--- config.mk ---
export PLATFORM = asap7
export DESIGN_NAME = ball_motion_flat
export DESIGN_NICKNAME = d
export VERILOG_FILES = /design/src/rtl/ball_motion_if.sv /design/src/rtl/ball_motion.sv /design/src/flat_wrapper.sv
export SDC_FILE = /design/constraint.sdc
export NUM_CORES = 1
export LEC_CHECK = 0
export ABC_CLOCK_PERIOD_IN_PS = 480
export BUFFER_PORTS_ARGS = -buffer_cell BUFx4_ASAP7_75t_R
export CORE_ASPECT_RATIO = 0.75
export CORE_UTILIZATION = 53
export CORNER = TC
export CTS_CLUSTER_SIZE = 20
export DETAILED_ROUTE_END_ITERATION = 8
export PLACE_DENSITY = 0.81
export SLEW_MARGIN = 20
export SYNTH_ARGS = -nofsm -noshare
export SYNTH_HDL_FRONTEND = slang
export SYNTH_SLANG_ARGS = --single-unit
--- constraint.sdc ---
# times in ps, capacitances in fF
create_clock -name clock -period 480 [get_ports clock]
set_clock_uncertainty 5 [all_clocks]
set_input_delay 24 -clock clock [delete_from_list [all_inputs] [get_ports clock]]
set_output_delay 24 -clock clock [all_outputs]
set_load 1 [all_outputs]
--- src/rtl/ball_motion_if.sv ---
// Signal bundle between the collision/scoring logic and the ball movement engine.
// frame_tick is a one-clock strobe and bounce is sampled every clock; neither has backpressure.
interface ball_motion_if;
    logic       frame_tick;
    logic [1:0] bounce;
    logic [9:0] ball_pos_x;
    logic [9:0] ball_pos_y;
    logic [7:0] ball_size_x;
    logic [7:0] ball_size_y;
    logic       ball_dir_x;
    logic       ball_dir_y;
    logic [3:0] ball_speed_x;
    logic       in_play;
    logic       state_dbg;

    modport master (
        output frame_tick, bounce,
        input  ball_pos_x, ball_pos_y, ball_size_x, ball_size_y,
        input  ball_dir_x, ball_dir_y, ball_speed_x, in_play, state_dbg
    );

    modport slave (
        input  frame_tick, bounce,
        output ball_pos_x, ball_pos_y, ball_size_x, ball_size_y,
        output ball_dir_x, ball_dir_y, ball_speed_x, in_play, state_dbg
    );
endinterface

--- src/rtl/ball_motion.sv ---
// Ball movement engine: serve hold at centre, per-frame stepping with edge clamping,
// direction-qualified paddle/wall reflection and paddle speed-up.
module ball_motion #(
    parameter int SCREEN_X     = 640,
    parameter int SCREEN_Y     = 480,
    parameter int BALL_SIZE_X  = 8,
    parameter int BALL_SIZE_Y  = 8,
    parameter int INIT_SPEED_X = 2,
    parameter int MAX_SPEED_X  = 6,
    parameter int SPEED_Y      = 2,
    parameter int SERVE_FRAMES = 60
) (
    input logic          clock,
    input logic          reset_n,
    ball_motion_if.slave bus
);
    typedef enum logic {ST_SERVE = 1'b0, ST_PLAY = 1'b1} state_t;

    localparam int CNT_W = $clog2(SERVE_FRAMES + 1);

    localparam logic [10:0]      SCR_X   = 11'(SCREEN_X);
    localparam logic [10:0]      SCR_Y   = 11'(SCREEN_Y);
    localparam logic [10:0]      SZ_X    = 11'(BALL_SIZE_X);
    localparam logic [10:0]      SZ_Y    = 11'(BALL_SIZE_Y);
    localparam logic [10:0]      HALF_X  = 11'(SCREEN_X / 2);
    localparam logic [10:0]      HALF_Y  = 11'(SCREEN_Y / 2);
    localparam logic [9:0]       CTR_X   = 10'((SCREEN_X - BALL_SIZE_X) / 2);
    localparam logic [9:0]       CTR_Y   = 10'((SCREEN_Y - BALL_SIZE_Y) / 2);
    localparam logic [3:0]       SPD_INI = 4'(INIT_SPEED_X);
    localparam logic [3:0]       SPD_MAX = 4'(MAX_SPEED_X);
    localparam logic [3:0]       SPD_Y   = 4'(SPEED_Y);
    localparam logic [CNT_W-1:0] CNT_END = CNT_W'(SERVE_FRAMES - 1);

    state_t           state_q, state_d;
    logic [CNT_W-1:0] cnt_q, cnt_d;
    logic [9:0]       pos_x_q, pos_x_d;
    logic [9:0]       pos_y_q, pos_y_d;
    logic             dir_x_q, dir_x_d;
    logic             dir_y_q, dir_y_d;
    logic [3:0]       speed_q, speed_d;
    logic             in_play_q, in_play_d;

    // 11-bit intermediates so pos + size + step cannot overflow before the compare.
    function automatic logic [9:0] step_pos(input logic [9:0] pos, input logic dir,
                                            input logic [3:0] step, input logic [10:0] size,
                                            input logic [10:0] screen);
        logic [10:0] p;
        logic [10:0] s;
        p = {1'b0, pos};
        s = {7'd0, step};
        if (dir) begin
            if (p + size + s > screen) step_pos = 10'(screen - size);
            else                       step_pos = 10'(p + s);
        end else begin
            if (p < s) step_pos = 10'd0;
            else       step_pos = 10'(p - s);
        end
    endfunction

    always_comb begin
        state_d   = state_q;
        cnt_d     = cnt_q;
        pos_x_d   = pos_x_q;
        pos_y_d   = pos_y_q;
        dir_x_d   = dir_x_q;
        dir_y_d   = dir_y_q;
        speed_d   = speed_q;
        in_play_d = in_play_q;
        case (state_q)
            ST_SERVE: begin
                if (bus.frame_tick) begin
                    if (cnt_q == CNT_END) begin
                        state_d   = ST_PLAY;
                        cnt_d     = '0;
                        in_play_d = 1'b1;
                    end else begin
                        cnt_d = cnt_q + 1'b1;
                    end
                end
            end
            ST_PLAY: begin
                if (bus.bounce == 2'd3) begin
                    state_d   = ST_SERVE;
                    cnt_d     = '0;
                    pos_x_d   = CTR_X;
                    pos_y_d   = CTR_Y;
                    dir_x_d   = ~dir_x_q;
                    speed_d   = SPD_INI;
                    in_play_d = 1'b0;
                end else begin
                    // Direction qualification ignores repeat events while the ball still overlaps.
                    if (bus.bounce == 2'd1) begin
                        if (({1'b0, pos_x_q} < HALF_X) && !dir_x_q) begin
                            dir_x_d = 1'b1;
                            speed_d = (speed_q >= SPD_MAX) ? SPD_MAX : speed_q + 4'd1;
                        end else if (({1'b0, pos_x_q} >= HALF_X) && dir_x_q) begin
                            dir_x_d = 1'b0;
                            speed_d = (speed_q >= SPD_MAX) ? SPD_MAX : speed_q + 4'd1;
                        end
                    end else if (bus.bounce == 2'd2) begin
                        if (({1'b0, pos_y_q} < HALF_Y) && !dir_y_q)       dir_y_d = 1'b1;
                        else if (({1'b0, pos_y_q} >= HALF_Y) && dir_y_q) dir_y_d = 1'b0;
                    end
                    if (bus.frame_tick) begin
                        pos_x_d = step_pos(pos_x_q, dir_x_d, speed_d, SZ_X, SCR_X);
                        pos_y_d = step_pos(pos_y_q, dir_y_d, SPD_Y, SZ_Y, SCR_Y);
                    end
                end
            end
            default: state_d = ST_SERVE;
        endcase
    end

    always_ff @(posedge clock or negedge reset_n) begin
        if (!reset_n) begin
            state_q   <= ST_SERVE;
            cnt_q     <= '0;
            pos_x_q   <= CTR_X;
            pos_y_q   <= CTR_Y;
            dir_x_q   <= 1'b1;
            dir_y_q   <= 1'b1;
            speed_q   <= SPD_INI;
            in_play_q <= 1'b0;
        end else begin
            state_q   <= state_d;
            cnt_q     <= cnt_d;
            pos_x_q   <= pos_x_d;
            pos_y_q   <= pos_y_d;
            dir_x_q   <= dir_x_d;
            dir_y_q   <= dir_y_d;
            speed_q   <= speed_d;
            in_play_q <= in_play_d;
        end
    end

    assign bus.ball_pos_x   = pos_x_q;
    assign bus.ball_pos_y   = pos_y_q;
    assign bus.ball_size_x  = 8'(BALL_SIZE_X);
    assign bus.ball_size_y  = 8'(BALL_SIZE_Y);
    assign bus.ball_dir_x   = dir_x_q;
    assign bus.ball_dir_y   = dir_y_q;
    assign bus.ball_speed_x = speed_q;
    assign bus.in_play      = in_play_q;
    assign bus.state_dbg    = (state_q == ST_PLAY);
endmodule

--- src/flat_wrapper.sv ---
// flat-port wrapper written by rule: the top's interface ports become plain ports
module ball_motion_flat 
#(
    parameter int SCREEN_X     = 640,
    parameter int SCREEN_Y     = 480,
    parameter int BALL_SIZE_X  = 8,
    parameter int BALL_SIZE_Y  = 8,
    parameter int INIT_SPEED_X = 2,
    parameter int MAX_SPEED_X  = 6,
    parameter int SPEED_Y      = 2,
    parameter int SERVE_FRAMES = 60
)
  (clock, reset_n, bus_frame_tick, bus_bounce, bus_ball_pos_x, bus_ball_pos_y, bus_ball_size_x, bus_ball_size_y, bus_ball_dir_x, bus_ball_dir_y, bus_ball_speed_x, bus_in_play, bus_state_dbg);
  ball_motion_if bus_i ();
  input logic clock;
  input logic reset_n;
  input wire logic [$bits(bus_i.frame_tick)-1:0] bus_frame_tick;
  input wire logic [$bits(bus_i.bounce)-1:0] bus_bounce;
  output wire logic [$bits(bus_i.ball_pos_x)-1:0] bus_ball_pos_x;
  output wire logic [$bits(bus_i.ball_pos_y)-1:0] bus_ball_pos_y;
  output wire logic [$bits(bus_i.ball_size_x)-1:0] bus_ball_size_x;
  output wire logic [$bits(bus_i.ball_size_y)-1:0] bus_ball_size_y;
  output wire logic [$bits(bus_i.ball_dir_x)-1:0] bus_ball_dir_x;
  output wire logic [$bits(bus_i.ball_dir_y)-1:0] bus_ball_dir_y;
  output wire logic [$bits(bus_i.ball_speed_x)-1:0] bus_ball_speed_x;
  output wire logic [$bits(bus_i.in_play)-1:0] bus_in_play;
  output wire logic [$bits(bus_i.state_dbg)-1:0] bus_state_dbg;
  assign bus_i.frame_tick = bus_frame_tick;
  assign bus_i.bounce = bus_bounce;
  assign bus_ball_pos_x = bus_i.ball_pos_x;
  assign bus_ball_pos_y = bus_i.ball_pos_y;
  assign bus_ball_size_x = bus_i.ball_size_x;
  assign bus_ball_size_y = bus_i.ball_size_y;
  assign bus_ball_dir_x = bus_i.ball_dir_x;
  assign bus_ball_dir_y = bus_i.ball_dir_y;
  assign bus_ball_speed_x = bus_i.ball_speed_x;
  assign bus_in_play = bus_i.in_play;
  assign bus_state_dbg = bus_i.state_dbg;
  ball_motion #(.SCREEN_X(SCREEN_X), .SCREEN_Y(SCREEN_Y), .BALL_SIZE_X(BALL_SIZE_X), .BALL_SIZE_Y(BALL_SIZE_Y), .INIT_SPEED_X(INIT_SPEED_X), .MAX_SPEED_X(MAX_SPEED_X), .SPEED_Y(SPEED_Y), .SERVE_FRAMES(SERVE_FRAMES)) u_core (.clock(clock), .reset_n(reset_n), .bus(bus_i));
endmodule
==> metrics <==
status complete, but fails checks; failing checks setup timing; fmax 1880 MHz; worst slew pin tran 131 ps; Max clock buf depth 2; Ports 49; Hold WC Path Type in2async; critical path launch point type flip-flop; width of the die 12.5 microns; clock root buffer BUFx2; Commonest cells post-synth INVx1, DFFASRHQNx1, AO21x1, BUFx2, NAND2x1; global route total overflow 0; Slowest-stage cell, CP DFFASRHQNx1; unrepaired setup endpoints after global routing yes; DRC violation count after routing 0; DR vias 3,659; dominant cell type by area after synthesis DFFASRHQNx1; Area Growth Syn to Fin 20.8%; Setup WS pre-CTS -45.0 ps; Slew headroom 0.591; Syn. warnings 1; total power 0.631 mW; critical path data required time 515 ps; FFs w/ async S/R, synth 1.00; Die Y 9.86 microns; vias in the first global route 3,257; CP cell instances AO21x1 > AND3x1 > OR3x1 > AO22x2 > NAND2x2 > FAx1 > INVx1 > FAx1 > INVx1 > FAx1 > NAND2x1 > NOR2x1 > AND3x1 > NAND2x1 > NAND2x1 > AO21x1 > AND3x1 > OAI21x1 > OA21x2; Routed WL per cell 1.85 microns; Synth Cell Area 43.7 sq um; routability cong. 0.554; Syn Inst Count 355; crit path max fanout 3; drt first pass iters 3; worst setup margin -51.8 ps; Clock Sinks 33; total die area 123 sq um; final worst path period share 1.11; Worst VDD drop 4790 uV; number of placed cells counting well taps 491; post-DP HPWL 727 microns; worst r2r src u_core.bus.ball_pos_x[6]$_DFFE_PN0P_; CTS Buf Count 5; fin. max-slew vios 0; share of cells above drive strength 1 0.369; first-pass GRT wire length 1550 microns; maxcap violations 0; area fraction of the dominant cell type after synthesis 0.286; final hold violation count 0; Yosys reg bits 33; top cells by area, synth DFFASRHQNx1, AO21x1, NAND2x1; PortBufs 31; H-tree levels 2; Mean Syn Cell Area 0.123 sq um; WP data arrival 567 ps; sequential area share after synthesis 0.286; Cell variety after synth 42; vias per inst 7.16; Skew-Pair Late Insertion Delay 55 ps; Worst Setup SP u_core.bus.ball_pos_x[6]$_DFFE_PN0P_; fillers 444; Detailed Route WL 945 microns; post-route ant nets 0; total track usage 0.0961; Placement Rows 28; CP endpoint kind flip-flop; pwr/cell area 12,000 nW/um^2; setup TNS -397 ps; TritonCTS clock tree built; DR iter-0 viols 85; ANT cells 0; # setup viols final 10; # nets final 463; CTS clock-pin slew for the worst setup and hold paths 39 ps; Layout Cells excl Fill 511; Crit Path Category reg2reg; min Tclk post-route 532 ps; Leak 44.9 nW; most common cell in the synthesized netlist INVx1; Core Region 78.8 sq um; Max stage delay on crit path 75 ps; largest net degree at the start of global routing 21; Synth Flop Type DFFASRHQNx1; initial core utilization 0.554
-- cell type report --
class / count / area [sq um] / share of cell area
Sequential cell: 33 / 12.5 / 0.237
Multi-Input combinational cell: 243 / 26.6 / 0.504
Clock buffer: 5 / 0.365 / 0.00691
Inverter: 44 / 2.00 / 0.0379
Clock inverter: 3 / 0.262 / 0.00498
Tie cell: 50 / 2.19 / 0.0415
Tap cell: 56 / 1.63 / 0.0310
Timing Repair Buffer: 77 / 7.20 / 0.137
-- layout by cell type (no fill, tap or decap), types with 11 or more instances in the layout --
cell type and count:
AND3x1 15, BUFx3 42, TIEHIx1 35, BUFx4 31, AOI21x1 13, TIELOx1 15, AO21x1 29, OA21x2 20
OAI21x1 13, NOR2x1 11, OR3x1 22, NAND2x1 22, AND2x2 14, XNOR2x2 11, DFFASRHQNx1 33, INVx1 40
-- sequential cells by signal, indices dropped and copies added, names as in the netlist --
| register | flops |
|---|---|
| u_core.bus.ball_pos_x | 10 |
| u_core.bus.ball_pos_y | 9 |
| u_core.cnt_q | 6 |
| u_core.bus.ball_speed_x | 4 |
| u_core.bus.ball_dir_x | 1 |
| u_core.bus.ball_dir_y | 1 |
| u_core.bus.in_play | 1 |
| u_core.bus.state_dbg | 1 |
-- timing repair --
item	4_1_cts	5_1_grt
hold buffers	3	0
endpoints found under the hold margin	33	0
pin swaps	10	14
gates resized for setup	2	2
endpoints found under the setup margin	10	10
setup buffers	4	5
-- worst paths after layout --
kind | slack [ps] | endpoint | cells past startpoint
max | -52 | u_core.bus.ball_pos_x[8]$_DFFE_PN1P_ | 19
min | 2 | u_core.bus.ball_pos_x[2]$_DFFE_PN1P_ | 3
max reg2reg | -52 | u_core.bus.ball_pos_x[8]$_DFFE_PN1P_ | 19
min reg2reg | 51 | u_core.cnt_q[5]$_DFFE_PN0P_ | 1
max in group asynchronous | 391 | u_core.bus.ball_pos_y[9]$_DFFE_PN0P_ | 4
min in group clock | 2 | u_core.cnt_q[0]$_DFFE_PN0P_ | 3
-- worst max-delay path: cells and delay by family, from the launching register on --
| family | cells | cell delay (ps) |
|---|---|---|
| and+or+nand+nor | 9 | 202 |
| buffers and inverters | 2 | 38 |
| AOI/OAI and AO/OA | 5 | 132 |
| adders and majority gates | 3 | 65 |
| DFF | 1 | 75 |
-- per-stage QoR --
step	area, sq um	hold slack (ps)	util
after floorplan	45.8	-7.67	-
after global placement	50.9	39.6	0.646
after detailed placement	50.9	40.0	0.646
after CTS	52.2	0.566	0.662
after global routing	52.8	0.0771	0.670
final	52.8	1.67	0.670
-- metal layers --
metal | routed length (microns) | GRT usage | up-vias
M5 | 21 | 0.0182 | 0
M2 | 341 | 0.237 | 1992
M7 | 0 | 0 | -
M3 | 459 | 0.188 | 289
M1 | - | - | 1344
M4 | 123 | 0.0249 | 34
M6 | 0 | 0 | 0
-- power breakdown --
part | internal (mW) | total (mW) | switching, mW
registers | 0.116 | 0.164 | 0.0483
clock network | 0.0139 | 0.0466 | 0.0327
logic | 0.222 | 0.420 | 0.198
-- kinds of logic (layout without fill, tap and decap cells) --
kind of cell,count (synthesis),count (layout),synth area share
buffers and inverters,77,129,0.107
DFF,33,33,0.286
AOI/OAI and AO/OA,113,113,0.298
other,2,50,0.00200
xor gates and xnor gates,14,14,0.0521
and+or+nand+nor,110,110,0.230
adders and majority gates,6,6,0.0247
Power figures use the tool's default switching activity.
